## config.mk

```make
export PLATFORM = asap7
export DESIGN_NAME = control_unit
export DESIGN_NICKNAME = d
export VERILOG_FILES = /design/src/rtl/control_unit.sv
export SDC_FILE = /design/constraint.sdc
export NUM_CORES = 1
export LEC_CHECK = 0
export BUFFER_PORTS_ARGS = -buffer_cell BUFx2_ASAP7_75t_R
export CORE_AREA = 2.5 2.5 6.6 6.8
export CORNER = BC
export CTS_CLUSTER_SIZE = 8
export DETAILED_ROUTE_END_ITERATION = 8
export DIE_AREA = 0 0 9.1 9.3
export GPL_ROUTABILITY_DRIVEN = 0
export PLACE_DENSITY = 0.66
export SLEW_MARGIN = 30
export SYNTH_ARGS = -nofsm -noshare
export SYNTH_HDL_FRONTEND = slang
export SYNTH_SLANG_ARGS = --single-unit
```

## constraint.sdc

```tcl
# times in ps, capacitances in fF
create_clock -name clk -period 185 [get_ports clk]
set_input_delay 37 -clock clk [delete_from_list [all_inputs] [get_ports clk]]
set_output_delay 37 -clock clk [all_outputs]
set_load 1 [all_outputs]
```

## src/rtl/control_unit.sv

```systemverilog
// Main control decoder for a LEGv8-style pipeline: decodes instruction bits [31:21]
// into a registered control word, with a synchronous bubble (flush) and async reset.
module control_unit (
  input  logic        clk,
  input  logic        rst,
  input  logic        flush,
  input  logic [10:0] opCode,
  output logic        ALUSrc,
  output logic        MemToReg,
  output logic        RegWrite,
  output logic        MemRead,
  output logic        MemWrite,
  output logic        Branch,
  output logic [1:0]  ALUOp,
  output logic        Illegal
);

  typedef struct packed {
    logic       alu_src;
    logic       mem_to_reg;
    logic       reg_write;
    logic       mem_read;
    logic       mem_write;
    logic       branch;
    logic [1:0] alu_op;
  } ctrl_word_t;

  localparam logic [10:0] OP_LDUR   = 11'b11111000010;
  localparam logic [10:0] OP_STUR   = 11'b11111000000;
  localparam logic [7:0]  OP_CBZ_HI = 8'b10110100;
  localparam logic [10:0] OP_ADD    = 11'b10001011000;
  localparam logic [10:0] OP_SUB    = 11'b11001011000;
  localparam logic [10:0] OP_AND    = 11'b10001010000;
  localparam logic [10:0] OP_ORR    = 11'b10101010000;

  localparam ctrl_word_t WORD_LDUR  = '{1'b1, 1'b1, 1'b1, 1'b1, 1'b0, 1'b0, 2'b00};
  localparam ctrl_word_t WORD_STUR  = '{1'b1, 1'b0, 1'b0, 1'b0, 1'b1, 1'b0, 2'b00};
  localparam ctrl_word_t WORD_CBZ   = '{1'b0, 1'b0, 1'b0, 1'b0, 1'b0, 1'b1, 2'b01};
  localparam ctrl_word_t WORD_RTYPE = '{1'b0, 1'b0, 1'b1, 1'b0, 1'b0, 1'b0, 2'b10};

  ctrl_word_t dec_word;
  logic       dec_illegal;
  ctrl_word_t ctrl_d, ctrl_q;
  logic       illegal_d, illegal_q;

  // Equality compares (not casez) so X/Z opcode bits never match a pattern and fall to illegal.
  always_comb begin
    dec_word    = '0;
    dec_illegal = 1'b1;
    if (opCode == OP_LDUR) begin
      dec_word    = WORD_LDUR;
      dec_illegal = 1'b0;
    end else if (opCode == OP_STUR) begin
      dec_word    = WORD_STUR;
      dec_illegal = 1'b0;
    end else if (opCode[10:3] == OP_CBZ_HI) begin
      dec_word    = WORD_CBZ;
      dec_illegal = 1'b0;
    end else if ((opCode == OP_ADD) || (opCode == OP_SUB) ||
                 (opCode == OP_AND) || (opCode == OP_ORR)) begin
      dec_word    = WORD_RTYPE;
      dec_illegal = 1'b0;
    end
  end

  always_comb begin
    ctrl_d    = dec_word;
    illegal_d = dec_illegal;
    if (flush) begin
      ctrl_d    = '0;
      illegal_d = 1'b0;
    end
  end

  always_ff @(posedge clk or posedge rst) begin
    if (rst) begin
      ctrl_q    <= '0;
      illegal_q <= 1'b0;
    end else begin
      ctrl_q    <= ctrl_d;
      illegal_q <= illegal_d;
    end
  end

  assign ALUSrc   = ctrl_q.alu_src;
  assign MemToReg = ctrl_q.mem_to_reg;
  assign RegWrite = ctrl_q.reg_write;
  assign MemRead  = ctrl_q.mem_read;
  assign MemWrite = ctrl_q.mem_write;
  assign Branch   = ctrl_q.branch;
  assign ALUOp    = ctrl_q.alu_op;
  assign Illegal  = illegal_q;

endmodule

```

# [Word-level counts from Yosys, hierarchy flattened]
# Cells that the tools add are included.
[totals] register_bits=9 output_inout_bits=9
[classes] eq_ne=7 mux=10 reduce_logical=3
[ops] op="== test 11 bit (second input constant)" n=6
[ops] op="two-way mux 8 bit" n=3
[ops] op="two-way mux 6 bit" n=2
[ops] op="== test 8 bit (second input constant)" n=1
[ops] op="two-way mux 1 bit" n=5
[ops] op="logical OR 1 bit" n=3

# [Depth between registers and ports, before layout]
# Gate-level depths: netlist (run 1).
[logic_depth] depth_word=9 depth_mapped=4 depth_no_buf=4

# [Worst setup path after synthesis (run 1)]
# Ideal clock, no wire load.
[synth_timing] path_kind="input to register" start="in opCode[0]" end="reg ctrl_q (netlist bit RegWrite)" arrival_time_ps=131.0 t_required_ps=169.6 setup_slack_ps=38.6 stages=4 path_cell_list="OR3x1 OR5x1 OR3x2 OAI22x1"
[synth_rtl] element="start, declared" line="7" rtl="input logic [10:0] opCode,"
[synth_rtl] element="end signal, assigned" line="80" rtl="ctrl_q <= ctrl_d;"
[synth_rtl] element="end, declared" line="43" rtl="ctrl_word_t ctrl_d, ctrl_q;"

==> results of run 1 <==
[worst min path at each step]
stage,start,to,slack (ps),cells past startpoint
final,rst,ALUOp[0]$_DFF_PP0_,16,2
after global routing,rst,ALUOp[0]$_DFF_PP0_,17,2
after CTS,rst,ALUOp[0]$_DFF_PP0_,17,2
after detailed placement,rst,ALUOp[0]$_DFF_PP0_,46,2
after global placement,rst,Illegal$_DFF_PP0_,46,2
after floorplan,flush,RegWrite$_DFF_PP0_,32,1
[area by class of cell]
| class | count | area (um^2) |
|---|---|---|
| fillers | 114 | 8.16 |
| tie cells | 7 | 0.306 |
| multi-input cells | 17 | 1.76 |
| clock buffers | 4 | 0.292 |
| well taps | 30 | 0.875 |
| inverters | 17 | 0.744 |
| flip-flops and latches | 7 | 2.65 |
| repair buffers | 22 | 1.60 |
[Yosys cell counts]
cell                      n
AND3x1_ASAP7_75t_R        1
AO21x1_ASAP7_75t_R        1
AOI21x1_ASAP7_75t_R       1
BUFx2_ASAP7_75t_R         2
DFFASRHQNx1_ASAP7_75t_R   7
INVx1_ASAP7_75t_R        17
NAND2x1_ASAP7_75t_R       1
NOR2x1_ASAP7_75t_R        4
NOR3x1_ASAP7_75t_R        1
OAI22x1_ASAP7_75t_R       1
OR3x1_ASAP7_75t_R         2
OR3x2_ASAP7_75t_R         1
OR4x1_ASAP7_75t_R         1
OR5x1_ASAP7_75t_R         3
TIEHIx1_ASAP7_75t_R       1
[through the flow]
| stage | power [uW] | utilization [%] | instances |
|---|---|---|---|
| after floorplan | 41.9 | - | 50 |
| after global placement | 51.5 | 48.4 | 100 |
| after detailed placement | 51.7 | 48.4 | 100 |
| after CTS | 99.5 | 50.2 | 104 |
| after global routing | 103 | 50.2 | 104 |
| final | 98.7 | 50.2 | 104 |
[logic make-up (layout without fill, tap and decap cells)]
kind of cell | after synthesis | after routing | synth area share, %
flops | 7 | 7 | 49.6
simple gates | 14 | 14 | 26.4
other cells | 1 | 7 | 0.817
compound gates | 3 | 3 | 6.54
buf+inv | 19 | 43 | 16.6
[power by group through the flow]
stage / logic, uW / clock network [uW] / registers (uW)
6_report: 17.5 / 47.8 / 33.5
2_1_floorplan: 7.71 / 0 / 34.1
3_3_place_gp: 17.3 / 0 / 34.1
3_5_place_dp: 17.5 / 0 / 34.1
4_1_cts: 17.5 / 48.5 / 33.5
5_1_grt: 18.5 / 51.2 / 33.4
[routing by layer]
metal / share of wire [%] / global-route usage [%] / vias up
M1: - / - / 184
M2: 31 / 2.73 / 197
M3: 29 / 2.61 / 28
M4: 36 / 2.88 / 5
M5: 4.1 / 1.29 / 0
M6: 0 / 0 / 0
M7: 0 / 0 / -
[sequential cells by signal, summed over array words and instances (netlist names)]
signal and flops:
RegWrite 1, Illegal 1, MemWrite 1, ALUSrc 1, MemRead 1, ALUOp 2
==> results_tabular.tex, run 1 <==
\begin{tabular}{lr}
\hline
Metric & Value \\
\hline
\multicolumn{2}{l}{\textbf{Outcome}} \\
\quad Result of the run & completed \\
\multicolumn{2}{l}{\textbf{Timing}} \\
\quad Max-slew violation count & 0 \\
\quad Accumulated negative setup slack & 0 ps \\
\quad Share of the cycle needed by the critical path after routing & 74.7\% \\
\quad Slew at the pin closest to its max-slew limit & 39.7 ps \\
\quad Max Clock Freq & 7240 MHz \\
\quad Number of hold violations in the final report & 0 \\
\quad Final worst path period need & 138 ps \\
\quad Slew Limit Headroom & 87.6\% \\
\quad Final Setup Violations & 0 \\
\quad Min Hold Slack & 16.4 ps \\
\quad Minimum setup slack in the final design & 46.9 ps \\
\quad RSZ-0062 raised after global routing & no \\
\multicolumn{2}{l}{\textbf{Critical path}} \\
\quad Sum of buffers and inverters on the critical path & 1 \\
\quad Worst-path cell chain & BUFx2 > OR3x1 > OR5x1 > OR3x2 > OAI22x1 \\
\quad Delay of the slowest cell on the worst path & 35 ps \\
\quad Worst endpoint data arrival time & 150 ps \\
\quad Cell family with most CP delay & simple AND/OR/NAND/NOR gates \\
\quad Crit Path Category & in -> reg \\
\quad Critical path's slowest cell & OR5x1\_ASAP7\_75t\_R \\
\quad Timing startpoint of the critical path & opCode[3] \\
\quad Biggest fanout along the worst timing path & 4 \\
\quad Kind of end point of the critical path & flip-flop \\
\quad Endpoint of the most critical setup path & RegWrite\$\_DFF\_PP0\_ \\
\quad Startpoint kind of the worst setup timing path & input pin \\
\quad Worst Path Required & 197 ps \\
\quad Stages on worst setup path & 5 \\
\multicolumn{2}{l}{\textbf{Global routing}} \\
\quad Vias in the first global route & 403 \\
\quad Total global routing track utilization & 1.85\% \\
\quad Pin count of the biggest net entering global routing & 8 \\
\quad Gr ovfl total & 0 \\
\quad Global-route wire length before repair & 187 um \\
\multicolumn{2}{l}{\textbf{Floorplan}} \\
\quad Total Die Area & 84.6 um\^{}2 \\
\quad Die outline height & 9.30 um \\
\quad Initial core utilization & 32.6\% \\
\quad Die X-Extent & 9.10 um \\
\quad Io pins & 23 \\
\quad Number of placement rows & 15 \\
\quad Core area & 16.4 um\^{}2 \\
\multicolumn{2}{l}{\textbf{Routing}} \\
\quad TritonRoute pass-1 iters & 2 \\
\quad Vias after detailed routing & 414 \\
\quad Via density & 3.98 \\
\quad Number of DRC markers in iteration 0 & 10 \\
\quad DR WL M3 & 35 um \\
\quad M4 layer wire length in the routed design & 43 um \\
\quad Post-DRT Antenna Nets & 0 \\
\quad Wirelength per Cell & 1.16 um \\
\quad Wire length on M2 & 37 um \\
\quad Number of remaining DRC errors & 0 \\
\quad Total wire length after detailed routing & 121 um \\
\multicolumn{2}{l}{\textbf{Yosys}} \\
\quad Netlist area before placement & 5.35 um\^{}2 \\
\quad Number of register bits inferred by synthesis & 7 \\
\quad Mapped Avg Cell Area & 0.122 um\^{}2 \\
\quad Number of unique standard cell types used by synthesis & 15 \\
\quad Number of synthesis warnings & 1 \\
\quad Synthesized instance count & 44 \\
\quad Synth area leader & DFFASRHQNx1\_ASAP7\_75t\_R \\
\quad Sequential area share after synthesis & 49.6\% \\
\quad Largest cells by area after synthesis & DFFASRHQNx1\_ASAP7\_75t\_R 50\%, INVx1\_ASAP7\_75t\_R 14\%, NOR2x1\_ASAP7\_75t\_R 6.5\% \\
\quad Share of Yosys cell area claimed by the top area cell type & 49.6\% \\
\multicolumn{2}{l}{\textbf{Job}} \\
\quad Number of max-cap violations & 0 \\
\multicolumn{2}{l}{\textbf{Min path}} \\
\quad Hold/Removal Path Class & in -> async \\
\multicolumn{2}{l}{\textbf{Pwr}} \\
\quad Clock power share & 48.4\% \\
\quad Relative contribution of sequential cells to total power & 33.9\% \\
\quad Peak supply drop & 3.67 mV \\
\quad Static Leakage & 0.00332 uW \\
\quad Switching power as a share of total power & 29.8\% \\
\quad Power Internal & 69.3 uW \\
\quad Switch Pwr & 29.4 uW \\
\quad Power Density & 12000 nW/um\^{}2 \\
\quad Combinational power share & 17.7\% \\
\multicolumn{2}{l}{\textbf{Clock network}} \\
\quad \# resized after CTS & 0 \\
\quad Clock sink count & 7 \\
\quad CTS tree & built \\
\quad Clock tree root driver cell & BUFx2\_ASAP7\_75t\_R \\
\quad Setup Buffers After CTS & 0 \\
\quad Number of clock buffers inserted by TritonCTS & 3 \\
\quad CTS Hold Bufs & 0 \\
\quad Clock-pin slew of the registers on the worst-case setup and hold paths & 10 ps \\
\quad H-tree depth reported by CTS & 1 \\
\quad Maximum number of buffers from clock root to sink & 2 \\
\multicolumn{2}{l}{\textbf{Final layout}} \\
\quad Most frequent cells in the layout & 26 x BUFx2\_ASAP7\_75t\_R, 17 x INVx1\_ASAP7\_75t\_R, 7 x DFFASRHQNx1\_ASAP7\_75t\_R, 7 x TIEHIx1\_ASAP7\_75t\_R, 4 x NOR2x1\_ASAP7\_75t\_R \\
\quad Count of inserted antenna diode cells & 0 \\
\quad Proportion of layout cells with a drive suffix above 1 & 36.5\% \\
\quad Final std cell area, no fill & 8.24 um\^{}2 \\
\quad Most common cell after layout, fill and taps aside & BUFx2\_ASAP7\_75t\_R \\
\quad Number of nets in the final layout & 89 \\
\quad Layout area overhead & 53.9\% \\
\multicolumn{2}{l}{\textbf{Placement}} \\
\quad DP Area & 7.95 um\^{}2 \\
\quad Port-buffer cells & 22 \\
\quad DP Worst Slack & 19.7 ps \\
\quad DP HPWL & 120 um \\
\hline
\end{tabular}
(Power assumes the default switching activity.)
==> run 2, diff against run 1 <==
==> constraint.sdc (replaced) <==
# times in ps, capacitances in fF
create_clock -name clk -period 130 [get_ports clk]
set_input_delay 26 -clock clk [delete_from_list [all_inputs] [get_ports clk]]
set_output_delay 26 -clock clk [all_outputs]
set_load 1 [all_outputs]
==> run 2 against run 1 <==
Global-route usage barely moved; first-iteration DRC count fell by 100%; clock power rose by 42%; non-clock buffer count rose by 2; critical path depth did not move; worst setup slack got worse by 32 ps; utilization rose by 1.1 points; critical path type unchanged; sequential cell count did not move.
==> results_tabular.tex, run 2 (synthesized netlist as in run 1, its figures left out) <==
\begin{tabular}{lr}
\hline
Metric & Value \\
\hline
\multicolumn{2}{l}{\textbf{Critical path}} \\
\quad Kind of end point of the critical path & flip-flop (unchanged) \\
\quad Worst Path Required & 142 ps (was 197 ps) \\
\quad Biggest fanout along the worst timing path & 4 (unchanged) \\
\quad Crit Path Category & in -> reg (unchanged) \\
\quad Startpoint kind of the worst setup timing path & input pin (unchanged) \\
\quad Worst endpoint data arrival time & 128 ps (was 150 ps) \\
\multicolumn{2}{l}{\textbf{Floorplan}} \\
\quad Initial core utilization & 32.6\% (unchanged) \\
\quad Io pins & 23 (unchanged) \\
\quad Total Die Area & 84.6 um\^{}2 (unchanged) \\
\quad Die X-Extent & 9.10 um (unchanged) \\
\quad Die outline height & 9.30 um (unchanged) \\
\quad Number of placement rows & 15 (unchanged) \\
\quad Core area & 16.4 um\^{}2 (unchanged) \\
\multicolumn{2}{l}{\textbf{Clock network}} \\
\quad Number of clock buffers inserted by TritonCTS & 3 (unchanged) \\
\quad Clock-pin slew of the registers on the worst-case setup and hold paths & 10 ps (about the same) \\
\quad CTS Hold Bufs & 0 (unchanged) \\
\quad Clock tree root driver cell & BUFx2\_ASAP7\_75t\_R (unchanged) \\
\quad Clock sink count & 7 (unchanged) \\
\quad CTS tree & built (unchanged) \\
\quad \# resized after CTS & 0 (unchanged) \\
\quad H-tree depth reported by CTS & 1 (unchanged) \\
\quad Setup Buffers After CTS & 0 (unchanged) \\
\quad Maximum number of buffers from clock root to sink & 2 (unchanged) \\
\multicolumn{2}{l}{\textbf{Pwr}} \\
\quad Static Leakage & 0.00351 uW (was 0.00332 uW) \\
\quad Combinational power share & 18.6\% (was 17.7\%) \\
\quad Power Internal & 99.9 uW (was 69.3 uW) \\
\quad Power Density & 16900 nW/um\^{}2 (was 12000 nW/um\^{}2) \\
\quad Switch Pwr & 42.3 uW (was 29.4 uW) \\
\quad Peak supply drop & 3.46 mV (was 3.67 mV) \\
\quad Overall power & 142 uW (was 98.7 uW) \\
\quad Switching power as a share of total power & 29.7\% (was 29.8\%) \\
\quad Clock power share & 47.9\% (was 48.4\%) \\
\quad Relative contribution of sequential cells to total power & 33.5\% (was 33.9\%) \\
\multicolumn{2}{l}{\textbf{Timing}} \\
\quad Max Clock Freq & 8650 MHz \\
\quad Accumulated negative setup slack & 0 ps (unchanged) \\
\quad RSZ-0062 raised after global routing & no (unchanged) \\
\quad Final worst path period need & 116 ps \\
\quad Max-slew violation count & 0 (unchanged) \\
\quad Slew at the pin closest to its max-slew limit & 40.3 ps (was 39.7 ps) \\
\quad Slew Limit Headroom & 87.4\% (was 87.6\%) \\
\quad Number of hold violations in the final report & 0 (unchanged) \\
\quad Share of the cycle needed by the critical path after routing & 88.9\% \\
\quad Final Setup Violations & 0 (unchanged) \\
\quad Minimum setup slack in the final design & 14.4 ps (was 46.9 ps) \\
\multicolumn{2}{l}{\textbf{Placement}} \\
\quad DP HPWL & 122 um (was 120 um) \\
\quad DP Area & 8.12 um\^{}2 (was 7.95 um\^{}2) \\
\quad DP Worst Slack & -13.5 ps (was 19.7 ps) \\
\quad Port-buffer cells & 22 (unchanged) \\
\multicolumn{2}{l}{\textbf{Routing}} \\
\quad Number of remaining DRC errors & 0 (unchanged) \\
\quad Post-DRT Antenna Nets & 0 (unchanged) \\
\quad Total wire length after detailed routing & 125 um (was 121 um) \\
\quad Wirelength per Cell & 1.18 um (was 1.16 um) \\
\quad Number of DRC markers in iteration 0 & 0 (was 10) \\
\quad Via density & 4.20 (was 3.98) \\
\quad Vias after detailed routing & 445 (was 414) \\
\quad TritonRoute pass-1 iters & 1 (was 2) \\
\multicolumn{2}{l}{\textbf{Final layout}} \\
\quad Proportion of layout cells with a drive suffix above 1 & 38.2\% (was 36.5\%) \\
\quad Most frequent cells in the layout & 26 x BUFx2\_ASAP7\_75t\_R, 17 x INVx1\_ASAP7\_75t\_R, 7 x DFFASRHQNx1\_ASAP7\_75t\_R, 7 x TIEHIx1\_ASAP7\_75t\_R, 4 x NOR2x1\_ASAP7\_75t\_R (unchanged) \\
\quad Number of nets in the final layout & 91 (was 89) \\
\quad Count of inserted antenna diode cells & 0 (unchanged) \\
\quad Layout area overhead & 57.2\% (was 53.9\%) \\
\quad Number of flip-flops under the largest register name & 2 (unchanged) \\
\quad Most common cell after layout, fill and taps aside & BUFx2\_ASAP7\_75t\_R (unchanged) \\
\quad Final std cell area, no fill & 8.41 um\^{}2 (was 8.24 um\^{}2) \\
\multicolumn{2}{l}{\textbf{Global routing}} \\
\quad Total global routing track utilization & 1.89\% (was 1.85\%) \\
\quad Gr ovfl total & 0 (unchanged) \\
\quad Pin count of the biggest net entering global routing & 8 (unchanged) \\
\quad Global-route wire length before repair & 184 um (was 187 um) \\
\quad Vias in the first global route & 392 (was 403) \\
\multicolumn{2}{l}{\textbf{Outcome}} \\
\quad Result of the run & completed (unchanged) \\
\multicolumn{2}{l}{\textbf{Min path}} \\
\quad Hold/Removal Path Class & in -> async (unchanged) \\
\multicolumn{2}{l}{\textbf{Job}} \\
\quad Number of max-cap violations & 0 (unchanged) \\
\hline
\end{tabular}
==> run 2: cell types whose count changed in the layout (fill, tap and decap cells not counted), sizes merged <==
cell / previous run / this run
BUF: 26 / 28
==> run 2: worst paths after layout <==
kind                       startpoint                  to  cells past startpoint
worst max-delay path        opCode[0]  RegWrite$_DFF_PP0_                      5
worst min-delay path              rst   Illegal$_DFF_PP0_                      2
max in group asynchronous         rst   MemRead$_DFF_PP0_                      2
min in group clk            opCode[1]  MemWrite$_DFF_PP0_                      2
==> run 2: final cells by class <==
type                            count  area, um^2
Clock buffer                        4       0.292
Fill cell                         108        7.99
Inverter                           17       0.744
Multi-Input combinational cell     17        1.76
Sequential cell                     7        2.65
Tap cell                           30       0.875
Tie cell                            7       0.306
Timing Repair Buffer               24        1.78
==> run 2: per-stage QoR <==
stage,instances,utilization [%],hold WS (ps)
final,106,51.3,5.39
after detailed placement,102,49.5,34.6
after global placement,102,49.5,34.7
after floorplan,50,-,20.9
after CTS,106,51.3,5.35
after global routing,106,51.3,6.56
==> run 2: power by group through the flow <==
| stage | Combinational (uW) | Sequential [uW] | Clock [uW] |
|---|---|---|---|
| after floorplan | 11.0 | 48.6 | 0 |
| after global placement | 26.2 | 48.6 | 0 |
| after detailed placement | 26.4 | 48.6 | 0 |
| after CTS | 26.5 | 47.6 | 68.9 |
| after global routing | 27.8 | 47.6 | 72.0 |
| final | 26.5 | 47.6 | 68.0 |
==> run 2: worst max-delay path, cell delays in order <==
cell and delay (ps):
BUFx2_ASAP7_75t_R 12, OR3x1_ASAP7_75t_R 20, OR5x1_ASAP7_75t_R 28, OR3x2_ASAP7_75t_R 31, OAI22x1_ASAP7_75t_R 11
==> run 2: layer usage <==
| layer | wire [um] | GRT usage (%) |
|---|---|---|
| M2 | 42 | 2.82 |
| M3 | 37 | 2.36 |
| M4 | 38 | 2.63 |
| M5 | 7 | 2.01 |
| M7 | 0 | 0 |
| M6 | 0 | 0 |
==> run 3, diff against run 2 <==
--- a/config.mk
+++ b/config.mk
@@ -5,6 +5,7 @@
 export SDC_FILE = /design/constraint.sdc
 export NUM_CORES = 1
 export LEC_CHECK = 0
+export ABC_CLOCK_PERIOD_IN_PS = 130
 export BUFFER_PORTS_ARGS = -buffer_cell BUFx2_ASAP7_75t_R
 export CORE_AREA = 2.5 2.5 6.6 6.8
 export CORNER = BC
@@ -12,6 +13,7 @@
 export DETAILED_ROUTE_END_ITERATION = 8
 export DIE_AREA = 0 0 9.1 9.3
 export GPL_ROUTABILITY_DRIVEN = 0
+export MAX_ROUTING_LAYER = M5
 export PLACE_DENSITY = 0.66
 export SLEW_MARGIN = 30
 export SYNTH_ARGS = -nofsm -noshare
==> run 3 against run 2 <==
Sequential power barely moved; global-route usage rose by 0.56 points; via count rose by 0.67%; first-iteration DRC count did not move; clock power barely moved; maximum frequency barely moved; sequential cell count did not move; power did not move; sequential share of layout area did not move; largest power group unchanged; highest routed layer unchanged.
==> results_tabular.tex, run 3 (synthesized netlist as in run 1, its figures left out) <==
\begin{tabular}{lr}
\hline
Metric & Value \\
\hline
\multicolumn{2}{l}{\textbf{Outcome}} \\
\quad Result of the run & completed (unchanged) \\
\multicolumn{2}{l}{\textbf{Floorplan}} \\
\quad Number of placement rows & 15 (unchanged) \\
\quad Die outline height & 9.30 um (unchanged) \\
\quad Io pins & 23 (unchanged) \\
\quad Die X-Extent & 9.10 um (unchanged) \\
\quad Total Die Area & 84.6 um\^{}2 (unchanged) \\
\quad Initial core utilization & 32.6\% (unchanged) \\
\quad Core area & 16.4 um\^{}2 (unchanged) \\
\multicolumn{2}{l}{\textbf{Timing}} \\
\quad Accumulated negative setup slack & 0 ps (unchanged) \\
\quad Slew at the pin closest to its max-slew limit & 40.3 ps (unchanged) \\
\quad Share of the cycle needed by the critical path after routing & 88.9\% (about the same) \\
\quad Number of hold violations in the final report & 0 (unchanged) \\
\quad Slew Limit Headroom & 87.4\% (unchanged) \\
\quad RSZ-0062 raised after global routing & no (unchanged) \\
\quad Max Clock Freq & 8650 MHz (about the same) \\
\quad Final worst path period need & 116 ps (about the same) \\
\quad Final Setup Violations & 0 (unchanged) \\
\quad Max-slew violation count & 0 (unchanged) \\
\multicolumn{2}{l}{\textbf{Routing}} \\
\quad Number of remaining DRC errors & 0 (unchanged) \\
\quad TritonRoute pass-1 iters & 1 (unchanged) \\
\quad Number of DRC markers in iteration 0 & 0 (unchanged) \\
\quad Vias after detailed routing & 448 (was 445) \\
\quad Wirelength per Cell & 1.18 um (unchanged) \\
\quad Total wire length after detailed routing & 125 um (unchanged) \\
\quad Wire length on M2 & 33 um (was 42 um) \\
\quad M4 layer wire length in the routed design & 47 um (was 38 um) \\
\quad Highest routing layer actually used & M5 (unchanged) \\
\quad Post-DRT Antenna Nets & 0 (unchanged) \\
\quad DR WL M3 & 37 um (unchanged) \\
\quad Via density & 4.23 (was 4.20) \\
\multicolumn{2}{l}{\textbf{Clock network}} \\
\quad CTS tree & built (unchanged) \\
\quad CTS Hold Bufs & 0 (unchanged) \\
\quad H-tree depth reported by CTS & 1 (unchanged) \\
\quad Clock-pin slew of the registers on the worst-case setup and hold paths & 10 ps (about the same) \\
\quad \# resized after CTS & 0 (unchanged) \\
\quad Setup Buffers After CTS & 0 (unchanged) \\
\quad Maximum number of buffers from clock root to sink & 2 (unchanged) \\
\quad Number of clock buffers inserted by TritonCTS & 3 (unchanged) \\
\quad Clock sink count & 7 (unchanged) \\
\quad Clock tree root driver cell & BUFx2\_ASAP7\_75t\_R (unchanged) \\
\multicolumn{2}{l}{\textbf{Critical path}} \\
\quad Worst endpoint data arrival time & 128 ps (about the same) \\
\quad Crit Path Category & in -> reg (unchanged) \\
\quad Startpoint kind of the worst setup timing path & input pin (unchanged) \\
\quad Kind of end point of the critical path & flip-flop (unchanged) \\
\quad Biggest fanout along the worst timing path & 4 (unchanged) \\
\quad Worst Path Required & 142 ps (about the same) \\
\quad Timing startpoint of the critical path & opCode[0] (unchanged) \\
\multicolumn{2}{l}{\textbf{Pwr}} \\
\quad Peak supply drop & 3.46 mV (unchanged) \\
\quad Static Leakage & 0.00351 uW (unchanged) \\
\quad Power Density & 16900 nW/um\^{}2 (unchanged) \\
\multicolumn{2}{l}{\textbf{Final layout}} \\
\quad Final std cell area, no fill & 8.41 um\^{}2 (unchanged) \\
\quad Number of nets in the final layout & 91 (unchanged) \\
\quad Number of flip-flops under the largest register name & 2 (unchanged) \\
\quad Sequential cell area & 2.65 um\^{}2 (unchanged) \\
\quad Area of the multi-input gates & 1.76 um\^{}2 (unchanged) \\
\quad Proportion of layout cells with a drive suffix above 1 & 38.2\% (unchanged) \\
\quad Most common cell after layout, fill and taps aside & BUFx2\_ASAP7\_75t\_R (unchanged) \\
\quad Count of inserted antenna diode cells & 0 (unchanged) \\
\quad Layout area overhead & 57.2\% (unchanged) \\
\quad Count of filler cells inserted in the layout & 108 (unchanged) \\
\quad Most frequent cells in the layout & 26 x BUFx2\_ASAP7\_75t\_R, 17 x INVx1\_ASAP7\_75t\_R, 7 x DFFASRHQNx1\_ASAP7\_75t\_R, 7 x TIEHIx1\_ASAP7\_75t\_R, 4 x NOR2x1\_ASAP7\_75t\_R (unchanged) \\
\quad Final non-filler cell total & 106 (unchanged) \\
\multicolumn{2}{l}{\textbf{Placement}} \\
\quad DP HPWL & 121 um (was 122 um) \\
\quad Total instance count after detailed placement & 102 (unchanged) \\
\quad Port-buffer cells & 22 (unchanged) \\
\quad DP Area & 8.12 um\^{}2 (unchanged) \\
\multicolumn{2}{l}{\textbf{Job}} \\
\quad Number of max-cap violations & 0 (unchanged) \\
\multicolumn{2}{l}{\textbf{Global routing}} \\
\quad Vias in the first global route & 401 (was 392) \\
\quad Total global routing track utilization & 2.45\% (was 1.89\%) \\
\quad Global-route wire length before repair & 179 um (was 184 um) \\
\quad Pin count of the biggest net entering global routing & 8 (unchanged) \\
\quad Gr ovfl total & 0 (unchanged) \\
\multicolumn{2}{l}{\textbf{Min path}} \\
\quad Hold/Removal Path Class & in -> async (unchanged) \\
\hline
\end{tabular}
## run 3: through the flow
stage	hold WS (ps)	setup WS (ps)	total power [uW]	util (%)
2_1_floorplan	20.9	1.99	59.6	-
3_3_place_gp	34.8	-12.8	74.8	49.5
3_5_place_dp	34.6	-13.6	75.0	49.5
4_1_cts	5.35	14.0	143	51.3
5_1_grt	6.56	11.0	147	51.3
6_report	5.39	14.4	142	51.3
## run 3: worst paths after layout
| check | endpoint | slack (ps) | depth (start not counted) |
|---|---|---|---|
| min in group clk | MemWrite$_DFF_PP0_ | 9 | 2 |
| max in group asynchronous | MemRead$_DFF_PP0_ | 115 | 2 |
| max | RegWrite$_DFF_PP0_ | 14 | 5 |
| min | Illegal$_DFF_PP0_ | 5 | 2 |
## run 3: layout make-up
type	instances	area share (%)
Clock buffer	4	3.47
Sequential cell	7	31.5
Tie cell	7	3.64
Timing Repair Buffer	24	21.1
Inverter	17	8.84
Multi-Input combinational cell	17	21.0
Tap cell	30	10.4
## run 3: per-layer routing
metal / GRT usage, % / vias up
M1: - / 190
M2: 2.18 / 216
M3: 2.36 / 34
M4: 3.33 / 8
M5: 2.01 / 0
M6: - / 0
M7: - / -
## run 3: worst max-delay path: stages
cell                 delay [ps]
BUFx2_ASAP7_75t_R            12
OR3x1_ASAP7_75t_R            20
OR5x1_ASAP7_75t_R            28
OR3x2_ASAP7_75t_R            31
OAI22x1_ASAP7_75t_R          11
## run 3: power by group
| group | internal, uW | total (uW) | switching [uW] |
|---|---|---|---|
| combinational | 12.1 | 26.5 | 14.4 |
| sequential | 47.5 | 47.6 | 0.188 |
| clock | 40.4 | 68.0 | 27.7 |
| total | 99.9 | 142 | 42.3 |
